### src/rtl/controller_pkg.sv
// ============================================================================
// controller_pkg : shared FSM encodings, channel indices and sizing helper
// Rev 1.0
// ============================================================================
`default_nettype none

package controller_pkg;

    localparam logic [1:0] IDLE       = 2'd0;
    localparam logic [1:0] PRESS_PEND = 2'd1;
    localparam logic [1:0] HELD       = 2'd2;
    localparam logic [1:0] REL_PEND   = 2'd3;

    localparam int CH_LEFT   = 0;
    localparam int CH_RIGHT  = 1;
    localparam int CH_UP     = 2;
    localparam int CH_DOWN   = 3;
    localparam int CH_ATTACK = 4;
    localparam int CH_PARRY  = 5;

    function automatic int cnt_width(input int a, input int b, input int c);
        int m;
        m = a;
        if (b > m) m = b;
        if (c > m) m = c;
        return $clog2(m + 1);
    endfunction

endpackage

`default_nettype wire

### src/rtl/debounce_channel.sv
// ============================================================================
// debounce_channel : 2-flop sync, polarity normalise, debounce FSM, pulses
// Optional auto-repeat in HELD under CTRL_AUTO_REPEAT_EN.   Rev 1.0
// ============================================================================
`default_nettype none

module debounce_channel
    import controller_pkg::*;
#(
    parameter int DEBOUNCE_TICKS = 10,
    parameter int ACTIVE_LOW     = 1,
    parameter int REPEAT_DELAY   = 50,
    parameter int REPEAT_RATE    = 10
) (
    input  logic clk,
    input  logic reset,
    input  logic tick_i,
    input  logic raw_i,
    output logic level_o,
    output logic level_d_o,
    output logic press_o,
    output logic release_o
);

    localparam int               CNT_W    = cnt_width(DEBOUNCE_TICKS, REPEAT_DELAY, REPEAT_RATE);
    localparam logic             IDLE_LVL = (ACTIVE_LOW != 0);
    localparam logic [CNT_W-1:0] CNT_LAST = CNT_W'(DEBOUNCE_TICKS - 1);
    localparam logic [CNT_W-1:0] CNT_ONE  = CNT_W'(1);

    logic [1:0]       sync_q;
    logic [1:0]       state_q, state_d;
    logic [CNT_W-1:0] cnt_q, cnt_d;
    logic             press_q, press_d, press_evt;
    logic             release_q, release_d;
    logic             pressed_now;

    assign pressed_now = sync_q[1] ^ IDLE_LVL;

    always_comb begin
        state_d   = state_q;
        cnt_d     = cnt_q;
        press_d   = 1'b0;
        release_d = 1'b0;
        if (tick_i) begin
            case (state_q)
                IDLE: begin
                    if (pressed_now) begin
                        if (DEBOUNCE_TICKS == 1) begin
                            state_d = HELD;
                            press_d = 1'b1;
                        end else begin
                            state_d = PRESS_PEND;
                            cnt_d   = CNT_ONE;
                        end
                    end
                end
                PRESS_PEND: begin
                    if (!pressed_now) begin
                        state_d = IDLE;
                        cnt_d   = '0;
                    end else if (cnt_q == CNT_LAST) begin
                        state_d = HELD;
                        cnt_d   = '0;
                        press_d = 1'b1;
                    end else begin
                        cnt_d = cnt_q + CNT_ONE;
                    end
                end
                HELD: begin
                    if (!pressed_now) begin
                        if (DEBOUNCE_TICKS == 1) begin
                            state_d   = IDLE;
                            release_d = 1'b1;
                        end else begin
                            state_d = REL_PEND;
                            cnt_d   = CNT_ONE;
                        end
                    end
                end
                default: begin
                    if (pressed_now) begin
                        state_d = HELD;
                        cnt_d   = '0;
                    end else if (cnt_q == CNT_LAST) begin
                        state_d   = IDLE;
                        cnt_d     = '0;
                        release_d = 1'b1;
                    end else begin
                        cnt_d = cnt_q + CNT_ONE;
                    end
                end
            endcase
        end
    end

`ifdef CTRL_AUTO_REPEAT_EN
    logic [CNT_W-1:0] rep_q, rep_d;
    logic             rep_first_q, rep_first_d;
    logic             rep_fire;

    // Counts only ticks spent in HELD and staying there; REL_PEND leaves it frozen.
    always_comb begin
        rep_d       = rep_q;
        rep_first_d = rep_first_q;
        rep_fire    = 1'b0;
        if (press_d || state_q == IDLE) begin
            rep_d       = '0;
            rep_first_d = 1'b0;
        end else if (tick_i && state_q == HELD && state_d == HELD) begin
            if (!rep_first_q) begin
                if (rep_q == CNT_W'(REPEAT_DELAY - 1)) begin
                    rep_fire    = 1'b1;
                    rep_d       = '0;
                    rep_first_d = 1'b1;
                end else begin
                    rep_d = rep_q + CNT_ONE;
                end
            end else if (rep_q == CNT_W'(REPEAT_RATE - 1)) begin
                rep_fire = 1'b1;
                rep_d    = '0;
            end else begin
                rep_d = rep_q + CNT_ONE;
            end
        end
    end

    always_ff @(posedge clk or posedge reset) begin
        if (reset) begin
            rep_q       <= '0;
            rep_first_q <= 1'b0;
        end else begin
            rep_q       <= rep_d;
            rep_first_q <= rep_first_d;
        end
    end

    assign press_evt = press_d | rep_fire;
`else
    assign press_evt = press_d;
`endif

    always_ff @(posedge clk or posedge reset) begin
        if (reset) begin
            sync_q    <= {2{IDLE_LVL}};
            state_q   <= IDLE;
            cnt_q     <= '0;
            press_q   <= 1'b0;
            release_q <= 1'b0;
        end else begin
            sync_q    <= {sync_q[0], raw_i};
            state_q   <= state_d;
            cnt_q     <= cnt_d;
            press_q   <= press_evt;
            release_q <= release_d;
        end
    end

    // HELD and REL_PEND both have bit 1 set: the pressed level.
    assign level_o   = state_q[1];
    assign level_d_o = state_d[1];
    assign press_o   = press_q;
    assign release_o = release_q;

endmodule

`default_nettype wire

### src/rtl/controller_debounce_bank.sv
// ============================================================================
// controller_debounce_bank : shared sample prescaler, NUM_CH debounce channels
// Optional auto-repeat: define CTRL_AUTO_REPEAT_EN.   Rev 1.0
// ============================================================================
`default_nettype none

module controller_debounce_bank
    import controller_pkg::*;
#(
    parameter int NUM_CH         = 6,
    parameter int TICK_DIV       = 50000,
    parameter int DEBOUNCE_TICKS = 10,
    parameter int ACTIVE_LOW     = 1,
    parameter int REPEAT_DELAY   = 50,
    parameter int REPEAT_RATE    = 10
) (
    input  logic              clk,
    input  logic              reset,
    input  logic [NUM_CH-1:0] raw_in,
    output logic [NUM_CH-1:0] level_out,
    output logic [NUM_CH-1:0] press_pulse,
    output logic [NUM_CH-1:0] release_pulse,
    output logic              any_active
);

    localparam int PW = (TICK_DIV > 1) ? $clog2(TICK_DIV) : 1;

    logic [PW-1:0]     presc_q, presc_d;
    logic              tick;
    logic              any_active_q;
    logic [NUM_CH-1:0] level_d;

    assign tick    = (presc_q == PW'(TICK_DIV - 1));
    assign presc_d = tick ? '0 : presc_q + PW'(1);

    // Fed from next-state levels so any_active lines up with level_out.
    always_ff @(posedge clk or posedge reset) begin
        if (reset) begin
            presc_q      <= '0;
            any_active_q <= 1'b0;
        end else begin
            presc_q      <= presc_d;
            any_active_q <= |level_d;
        end
    end

    assign any_active = any_active_q;

    generate
        for (genvar g = 0; g < NUM_CH; g++) begin : g_ch
            debounce_channel #(
                .DEBOUNCE_TICKS (DEBOUNCE_TICKS),
                .ACTIVE_LOW     (ACTIVE_LOW),
                .REPEAT_DELAY   (REPEAT_DELAY),
                .REPEAT_RATE    (REPEAT_RATE)
            ) u_ch (
                .clk       (clk),
                .reset     (reset),
                .tick_i    (tick),
                .raw_i     (raw_in[g]),
                .level_o   (level_out[g]),
                .level_d_o (level_d[g]),
                .press_o   (press_pulse[g]),
                .release_o (release_pulse[g])
            );
        end
    endgenerate

endmodule

`default_nettype wire

### config.mk
export PLATFORM = ihp-sg13g2
export DESIGN_NAME = controller_debounce_bank
export DESIGN_NICKNAME = d
export VERILOG_FILES = /design/src/rtl/controller_pkg.sv /design/src/rtl/debounce_channel.sv /design/src/rtl/controller_debounce_bank.sv
export SDC_FILE = /design/constraint.sdc
export NUM_CORES = 1
export LEC_CHECK = 0
export BUFFER_PORTS_ARGS = -buffer_cell sg13g2_buf_2
export CAP_MARGIN = 20
export CORE_MARGIN = 30
export CORE_UTILIZATION = 55
export DETAILED_ROUTE_END_ITERATION = 16
export GPL_ROUTABILITY_DRIVEN = 0
export PLACE_DENSITY = 0.72
export REMOVE_ABC_BUFFERS = 1
export SLEW_MARGIN = 5
export SYNTH_ARGS = -nofsm -noshare
export SYNTH_HDL_FRONTEND = slang
export SYNTH_HIERARCHICAL = 1
export SYNTH_SLANG_ARGS = --single-unit
### constraint.sdc
create_clock -name clk -period 6.2 [get_ports clk]
set_input_delay 1.24 -clock clk [delete_from_list [all_inputs] [get_ports clk]]
set_output_delay 1.24 -clock clk [all_outputs]
set_load 0.02 [all_outputs]
==> out/metrics.cfg, run 1 <==
[synthesis]
avgSynthCellArea_um2=18.0
ys.flop_type=dfrbpq_1
netlist_area_um2=7810
synth.area.top_cells=dfrbpq_1 56%, mux2_1 4.2%, a22oi_1 4.2%
synth.most_common_cell=dfrbpq_1
synth_common_cells=89 x dfrbpq_1, 46 x inv_1, 43 x nand2_1
synth-seq-cells=89
synth_cell_types=23
yosysWarnings=9
synth_top_area_frac=0.559
ys_seq_area_frac=0.559
yosys.area.top_type=dfrbpq_1
synthCells=433

[grt]
grt_antenna_before_repair=0
grt_use_total=0.0539
busiest_layer=Metal2
grt_max_degree=17
grt_pass1_vias=3340
use_metal2=0.139
grt_use_metal4=0
grt_pass1_wl_mm=20.2
overflow=0
use_metal3=0.0828

[sta]
hold_violations=0
worst_pin_slew_ns=0.285
final.setup_skew_ns=0.00804
setup_tns_ns=0
post-route-period-util=0.316
maxSlewViolCount=0
hold_ws_ns=0.194
drv_fanout=1
grt_setup_unrepaired=no
timing.max_slew.rel_slack=0.886
maxClockFrequency_mhz=510
period_minus_slack_ns=1.96
setup_viol=0

[clock_network]
clockBufferDepth=2
cts_sinks=89
clk_latency_ns=0.34
cts_tree=done
clkTransAtPathRegs_ns=0.03
cts_buffers=17
cts-root-buf=buf_4
cts_resized=0
postCtsSetupBuffers=0
postCtsHoldBufs=0
h-tree-depth=4

[critical_path]
r2r_slack_ns=4.31
critPathMaxFanout=5
reg2reg_from=presc_q[0]$_DFF_PP0_
crit_path_end_kind=primary output
cpMaxStageDelayCell=dfrbpq_1
worstPathRequired_ns=4.96
critPathBufInv=1
startpoint_type=flip-flop
crit_family=flip-flops
worstPathArrival_ns=0.72
worstPathCellList=buf_2
reg2reg_depth=9
r2r-end=any_active$_DFF_PP0_
critPathKind=reg -> out
worst_path_largest_cell_delay_ns=0.24

[outcome]
status=finished, violations left
violations=max-fanout violations

[placed_design]
placedCellCount=476
dp.final_hpwl_mm=8.92
dpl_cell_area_um2=8160
place.port_buffers=26

[route]
routed_wl_mm=12.0
ant_nets=0
first_iter_violations=158
vias=3230
drc=0
wire_per_inst_um=24.1
vias_per_cell=6.46
firstDrtPassIters=5

[floorplanning]
initial_core_util=0.562
die_w_um=179
die-area_um2=32100
num_tap_cells=0
die_y_um=179
ioPinCount=27
core_um2=13900
row_count=31

[final_layout]
n_antenna_cell=0
utilization=0.618
drive_gt1_frac=0.140
areaGrowthSynthToFinish_pct=10.0
finalInstanceArea_um2=8590
instances_no_fill=500
nets=503
nFillCells=717

[power]
peakVddDrop_v=0.00149
powerDensity_nw_per_um2=131
p_leak_uw=0.372

[hold_path]
worstHoldPathType=reg -> reg
hold_path_depth=0
hold_start=g_ch[2].u_ch/sync_q[0]$_DFF_PP1_
min_to=g_ch[2].u_ch/sync_q[1]$_DFF_PP1_

[flow_run]
drv_cap=0

==> state kept, by name, indices dropped and copies added, names as in the netlist <==
name and count:
g_ch.u_ch/release_o 6, presc_q 16, g_ch.u_ch/state_q 12, any_active 1, g_ch.u_ch/cnt_q 36, g_ch.u_ch/sync_q 12
g_ch.u_ch/press_o 6
==> final cells by class <==
| cell class | instances | area (um^2) | share of cell area |
|---|---|---|---|
| clock buffer | 17 | 392 | 0.0456 |
| clock inverter | 7 | 38.1 | 0.00444 |
| inverter | 46 | 250 | 0.0292 |
| multi-input combinational | 297 | 3180 | 0.370 |
| sequential | 89 | 4360 | 0.508 |
| timing repair buffer | 44 | 367 | 0.0427 |
==> report_power, final <==
part | internal [uW] | switching, uW
registers | 774 | 1.47
clock network | 198 | 141
logic | 3.70 | 9.90
total | 976 | 153
==> per-layer routing <==
metal	routed length, um	vias to the layer above
Metal5	0	-
Metal4	156	0
Metal3	5150	51
Metal2	6740	1479
Metal1	-	1700
==> placed cells by master (no fill, tap or decap), drive strengths merged, types with 12 or more instances in the layout <==
cell	instances
mux2	18
and4	12
nand2	43
inv	53
a22oi	30
nand3	22
nor3	14
dfrbpq	89
nor2	17
nor2b	36
o21ai	30
and3	12
buf	61
==> stage by stage <==
stage                     setup slack (ns)  total power, uW
after floorplan                       3.54              792
after global placement                4.13              797
after detailed placement              4.09              798
after CTS                             4.22             1140
after global routing                  4.10             1160
final                                 4.24             1130
==> kinds of logic (layout without fill, tap and decap cells) <==
| kind of cell | count (synthesis) | in the layout | share of synthesized area |
|---|---|---|---|
| compound gates | 60 | 60 | 0.0766 |
| flops | 89 | 89 | 0.559 |
| buf+inv | 47 | 114 | 0.0339 |
| simple gates | 198 | 198 | 0.250 |
| xor+xnor | 21 | 21 | 0.0391 |
| mux | 18 | 18 | 0.0418 |
==> worst max path at each step <==
| stage | slack, ns | cells after the start | endpoint | startpoint |
|---|---|---|---|---|
| 2_1_floorplan | 3.54 | 7 | any_active$_DFF_PP0_ | presc_q[1]$_DFF_PP0_ |
| 3_3_place_gp | 4.13 | 4 | presc_q[10]$_DFF_PP0_ | reset |
| 3_5_place_dp | 4.09 | 4 | presc_q[13]$_DFF_PP0_ | reset |
| 4_1_cts | 4.22 | 1 | level_out[2] | g_ch[2].u_ch/state_q[1]$_DFF_PP0_ |
| 5_1_grt | 4.10 | 9 | any_active$_DFF_PP0_ | presc_q[1]$_DFF_PP0_ |
| 6_report | 4.24 | 1 | level_out[2] | g_ch[2].u_ch/state_q[1]$_DFF_PP0_ |
Note: power is estimated with default switching activity, not from simulation.
==> inputs of run 2 (changes only) <==
- CORE_UTILIZATION: 55 -> 54
- PLACE_DENSITY: 0.72 -> 0.74
- clock period: 6.2 -> 1.75 ns (I/O delays scaled with it)
==> out/metrics.cfg, run 2 (synthesis results as in run 1) <==
[outcome]
status=finished, violations left
violations=max-fanout violations

[grt]
overflow=0  ; unchanged
grt_antenna_before_repair=0  ; unchanged
grt_max_degree=17  ; unchanged
grt_pass1_wl_mm=20.0  ; -1.2%
grt_use_total=0.0516  ; -0.00233
grt_pass1_vias=3197  ; -4.3%

[floorplanning]
row_count=31  ; unchanged
core_um2=14000  ; +0.81%
initial_core_util=0.557  ; -0.00451
num_tap_cells=0  ; unchanged
die-area_um2=32500  ; +1.2%
die_w_um=180  ; +0.61%
die_y_um=180  ; +0.61%
ioPinCount=27  ; unchanged

[power]
clock_power_share=0.301  ; about the same
pwr-share-comb=0.012  ; about the same
p_leak_uw=0.380  ; +2.3%
powerDensity_nw_per_um2=463  ; +250%
p_int_uw=3460  ; +250%
swShare=0.136  ; +0.00104
p_total_uw=4000  ; +250%
peakVddDrop_v=0.00454  ; +200%
seqPwrFrac=0.686  ; about the same
power_switching_uw=546  ; +260%

[critical_path]
worstPathArrival_ns=1.78  ; +1.06 ns
crit_path_end_kind=flip-flop
critPathKind=reg -> reg
worstPathCellList=nor4_2 -> nand3b_1 -> nor4_2 -> buf_8 -> buf_1 -> buf_1 -> o21ai_1 -> a22oi_1 -> nand2_1
startpoint_type=flip-flop
worstPathRequired_ns=1.97  ; -2.99 ns
reg2reg_depth=9  ; unchanged
critPathMaxFanout=8  ; +3
cpMaxStageDelayCell=dfrbpq_1
worst_path_largest_cell_delay_ns=0.23  ; about the same

[final_layout]
n_antenna_cell=0  ; unchanged
regMostFlops=g_ch.u_ch/cnt_q
largest_register_ffs=36  ; unchanged
final_common_cell=dfrbpq_1
drive_gt1_frac=0.145  ; +0.00484
nFillCells=701  ; -2.2%
nets=507  ; +0.80%
instances_no_fill=504  ; +0.80%
areaGrowthSynthToFinish_pct=10.7
final_cell_mix=89 x dfrbpq_1, 53 x inv_1, 43 x nand2_1, 30 x o21ai_1, 30 x a22oi_1
finalInstanceArea_um2=8640  ; +0.63%
top_regs=g_ch.u_ch/cnt_q: 36 flops, presc_q: 16 flops

[clock_network]
postCtsHoldBufs=0  ; unchanged
clkTransAtPathRegs_ns=0.04  ; about the same
clk_latency_ns=0.34  ; about the same
h-tree-depth=4  ; unchanged
cts-root-buf=buf_4
cts_tree=done
cts_sinks=89  ; unchanged
clockBufferDepth=2  ; unchanged
cts_buffers=17  ; unchanged

[sta]
period_minus_slack_ns=1.56
hold_violations=0  ; unchanged
maxClockFrequency_mhz=640
worst_pin_slew_ns=0.289  ; +0.00303 ns
post-route-period-util=0.893
grt_setup_unrepaired=no
timing.max_slew.rel_slack=0.885  ; -0.00121
setup_viol=0  ; unchanged
drv_fanout=1  ; unchanged
maxSlewViolCount=0  ; unchanged
hold_ws_ns=0.117  ; -0.0767 ns
final.setup_skew_ns=0.00453  ; -0.00350 ns

[route]
ant_nets=0  ; unchanged
dr_wl_metal3_mm=5.23  ; +1.6%
route.metal4.wl_um=351  ; +130%
routed_wl_mm=12.1  ; +0.56%
vias_per_cell=6.48  ; +0.37%
drt-metal2-wl_mm=6.53  ; -3.1%
firstDrtPassIters=4  ; -1
drc=0  ; unchanged
wire_per_inst_um=24.0  ; -0.23%
vias=3268  ; +1.2%
first_iter_violations=228  ; +44%

[placed_design]
place.port_buffers=26  ; unchanged
dp.final_hpwl_mm=8.88  ; -0.53%
dpl_cell_area_um2=8180  ; +0.29%
placedCellCount=477  ; +0.21%

[flow_run]
drv_cap=0  ; unchanged

[hold_path]
worstHoldPathType=in -> reg
hold_path_depth=2  ; +2

-- run 2: changes by cell type in the layout (fill, tap and decap cells not counted), sizes merged --
| cell | previous run | this run |
|---|---|---|
| buf | 61 | 65 |
-- run 2: per-layer routing --
metal	up-vias	global-route usage	share of wire
Metal1	1712	-	-
Metal3	79	0.0783	0.43
Metal4	0	0.000534	0.029
Metal5	-	0	0
Metal2	1477	0.134	0.54
-- run 2: final cells by class --
type,instances,area (um^2),area share
sequential,89,4360,0.505
multi-input combinational,297,3180,0.368
timing repair buffer,48,421,0.0487
clock buffer,17,392,0.0453
inverter,46,250,0.0290
clock inverter,7,38.1,0.00441
-- run 2: final timing paths --
check	slack, ns	from	end
setup / recovery	0.19	presc_q[11]$_DFF_PP0_	g_ch[5].u_ch/cnt_q[1]$_DFFE_PP0P_
hold / removal	0.12	raw_in[0]	g_ch[0].u_ch/sync_q[0]$_DFF_PP1_
setup reg to reg	0.19	presc_q[11]$_DFF_PP0_	g_ch[5].u_ch/cnt_q[1]$_DFFE_PP0P_
hold reg to reg	0.19	g_ch[1].u_ch/sync_q[0]$_DFF_PP1_	g_ch[1].u_ch/sync_q[1]$_DFF_PP1_
max in group asynchronous	1.03	reset	presc_q[8]$_DFF_PP0_
min in group asynchronous	0.36	reset	g_ch[4].u_ch/sync_q[1]$_DFF_PP1_
-- run 2: worst max-delay path: cells and delay by family, from the launching register on --
kind	cells	cell delay (ns)
buf+inv	3	0.40
simple gates	4	0.50
flops	1	0.23
compound gates	2	0.31
-- run 2: stage by stage --
step	setup TNS [ns]	setup slack, ns	utilization
2_1_floorplan	-41.82	-0.915	-
3_3_place_gp	0	0.246	0.584
3_5_place_dp	0	0.139	0.584
4_1_cts	0	0.108	0.615
5_1_grt	0	0.0529	0.617
6_report	0	0.187	0.617
-- run 2: power groups by stage --
stage / Sequential (uW) / Clock, uW / Combinational [uW]
after CTS: 2750 / 1230 / 50.2
after floorplan: 2770 / 0 / 29.8
after global placement: 2780 / 0 / 48.6
after detailed placement: 2780 / 0 / 50.6
final: 2750 / 1210 / 48.9
after global routing: 2750 / 1310 / 55.0
-- run 2: repair_timing --
action                     in CTS  in global routing
gates resized for setup         0                  1
setup buffers                   0                  3
setup endpoints to repair       0                 12
==> inputs of run 3 (changes only) <==
- CORE_UTILIZATION: 54 -> 45
- PLACE_DENSITY: 0.74 -> 0.63
==> out/metrics.cfg, run 3 (synthesis results as in run 1) <==
[route]
first_iter_violations=158  ; -31%
drc=0  ; unchanged
vias=3189  ; -2.4%
routed_wl_mm=11.9  ; -1.4%
drt-metal2-wl_mm=6.66  ; +2.0%
vias_per_cell=6.34  ; -2.2%
dr_wl_metal3_mm=5.05  ; -3.5%
ant_nets=0  ; unchanged
firstDrtPassIters=4  ; unchanged
route.metal4.wl_um=201  ; -43%
wire_per_inst_um=23.7  ; -1.2%

[grt]
grt_antenna_before_repair=0  ; unchanged
grt_pass1_wl_mm=19.5  ; -2.6%
grt_pass1_vias=3162  ; -1.1%
grt_use_total=0.0454  ; -0.00622
overflow=0  ; unchanged
grt_max_degree=17  ; unchanged

[floorplanning]
ioPinCount=27  ; unchanged
die_w_um=192  ; +6.4%
die-area_um2=36700  ; +13%
row_count=34  ; +9.7%
die_y_um=192  ; +6.4%
initial_core_util=0.463  ; -0.0938
core_um2=16800  ; +20%
num_tap_cells=0  ; unchanged

[sta]
maxSlewViolCount=0  ; unchanged
grt_setup_unrepaired=no
worst_pin_slew_ns=0.289  ; +0.000742 ns
timing.max_slew.rel_slack=0.885  ; about the same
setup_viol=0  ; unchanged
final.setup_skew_ns=0.00653  ; +0.00200 ns
worst_slack_ns=0.178  ; -0.00851 ns
post-route-period-util=0.898  ; +0.00486
period_minus_slack_ns=1.57  ; +0.00851 ns
maxClockFrequency_mhz=636  ; -0.54%
hold_violations=0  ; unchanged
drv_fanout=1  ; unchanged

[outcome]
violations=max-fanout violations
status=finished, violations left

[clock_network]
cts-root-buf=buf_4
clockBufferDepth=2  ; unchanged
h-tree-depth=4  ; unchanged
clkTransAtPathRegs_ns=0.03  ; about the same
cts_tree=done
cts_sinks=89  ; unchanged
cts_buffers=17  ; unchanged
clk_latency_ns=0.34  ; about the same

[power]
peakVddDrop_v=0.00441  ; -2.9%
p_total_uw=4000  ; about the same
powerDensity_nw_per_um2=464  ; +0.22%
p_leak_uw=0.559  ; +47%

[placed_design]
dp.final_hpwl_mm=8.85  ; -0.29%
placedCellCount=478  ; +0.21%
place.port_buffers=26  ; unchanged
dpl_worst_slack_ns=0.124  ; -0.0148 ns

[final_layout]
final_common_cell=dfrbpq_1
nFillCells=925  ; +32%
largest_register_ffs=36  ; unchanged
nets=506  ; -0.20%
final_cell_mix=89 x dfrbpq_1, 53 x inv_1, 43 x nand2_1
instances_no_fill=503  ; -0.20%
seq_area_um2=4360  ; unchanged
areaGrowthSynthToFinish_pct=10.4
n_antenna_cell=0  ; unchanged
multi_input_area_um2=3180  ; unchanged
regMostFlops=g_ch.u_ch/cnt_q
top_regs=g_ch.u_ch/cnt_q: 36 flops, presc_q: 16 flops
drive_gt1_frac=0.147  ; +0.00228

[critical_path]
startpoint_type=flip-flop
critPathKind=reg -> reg
worst_path_largest_cell_delay_ns=0.23  ; about the same
crit_path_end_kind=flip-flop
worstPathCellList=nor4_2 -> nand3b_1 -> nor4_2 -> buf_2 -> buf_1 -> buf_2 -> o21ai_1 -> buf_1 -> a22oi_1 -> inv_1
worstPathRequired_ns=1.97  ; about the same
critPathMaxFanout=8  ; unchanged
cpMaxStageDelayCell=dfrbpq_1
worstPathArrival_ns=1.79  ; about the same

[flow_run]
drv_cap=0  ; unchanged

[hold_path]
worstHoldPathType=in -> reg

-- run 3: critical path, delay by kind of cell (launching register included) --
kind	cells	cell delay (ns)
and+or+nand+nor	3	0.42
AOI/OAI and AO/OA	2	0.22
buffers and inverters	5	0.60
DFF	1	0.23
-- run 3: path summary, 6_finish.rpt --
path	startpoint	end	slack, ns	depth (start not counted)
setup / recovery	presc_q[11]$_DFF_PP0_	g_ch[5].u_ch/cnt_q[4]$_DFFE_PP0P_	0.18	10
hold / removal	raw_in[4]	g_ch[4].u_ch/sync_q[0]$_DFF_PP1_	0.12	2
setup reg to reg	presc_q[11]$_DFF_PP0_	g_ch[5].u_ch/cnt_q[4]$_DFFE_PP0P_	0.18	10
hold reg to reg	g_ch[0].u_ch/sync_q[0]$_DFF_PP1_	g_ch[0].u_ch/sync_q[1]$_DFF_PP1_	0.19	0
max in group asynchronous	reset	g_ch[3].u_ch/cnt_q[3]$_DFFE_PP0P_	1.05	3
min in group asynchronous	reset	g_ch[5].u_ch/state_q[0]$_DFFE_PP0P_	0.39	2
-- run 3: area by class of cell --
cell class,count,area share
sequential,89,0.506
multi-input combinational,297,0.369
timing repair buffer,47,0.0459
clock buffer,17,0.0455
inverter,46,0.0291
clock inverter,7,0.00442
-- run 3: layer usage --
metal | up-vias | share of wire | track usage
Metal5 | - | 0.0020 | 0
Metal4 | 2 | 0.017 | 0
Metal3 | 43 | 0.42 | 0.0693
Metal2 | 1432 | 0.56 | 0.117
Metal1 | 1712 | - | -
-- run 3: where the power goes --
part | internal (uW) | switching (uW)
sequential | 2740 | 5.18
combinational | 13.1 | 36.3
clock | 701 | 501
total | 3460 | 543
-- run 3: timing repair --
item | in CTS | in global routing
setup buffers | 0 | 1
hold buffers | 0 | 0
endpoints found under the hold margin | 0 | 0
resized for setup | 0 | 3
setup endpoints to repair | 0 | 7
-- run 3: metrics by stage --
stage / hold slack, ns / setup TNS [ns] / instance area [um^2] / util
after global routing: 0.0923 / 0 / 8620 / 0.512
after global placement: 0.184 / 0 / 8170 / 0.485
final: 0.122 / 0 / 8620 / 0.512
after CTS: 0.108 / 0 / 8600 / 0.511
after detailed placement: 0.184 / 0 / 8170 / 0.485
after floorplan: 0.184 / -41.82 / 7790 / -
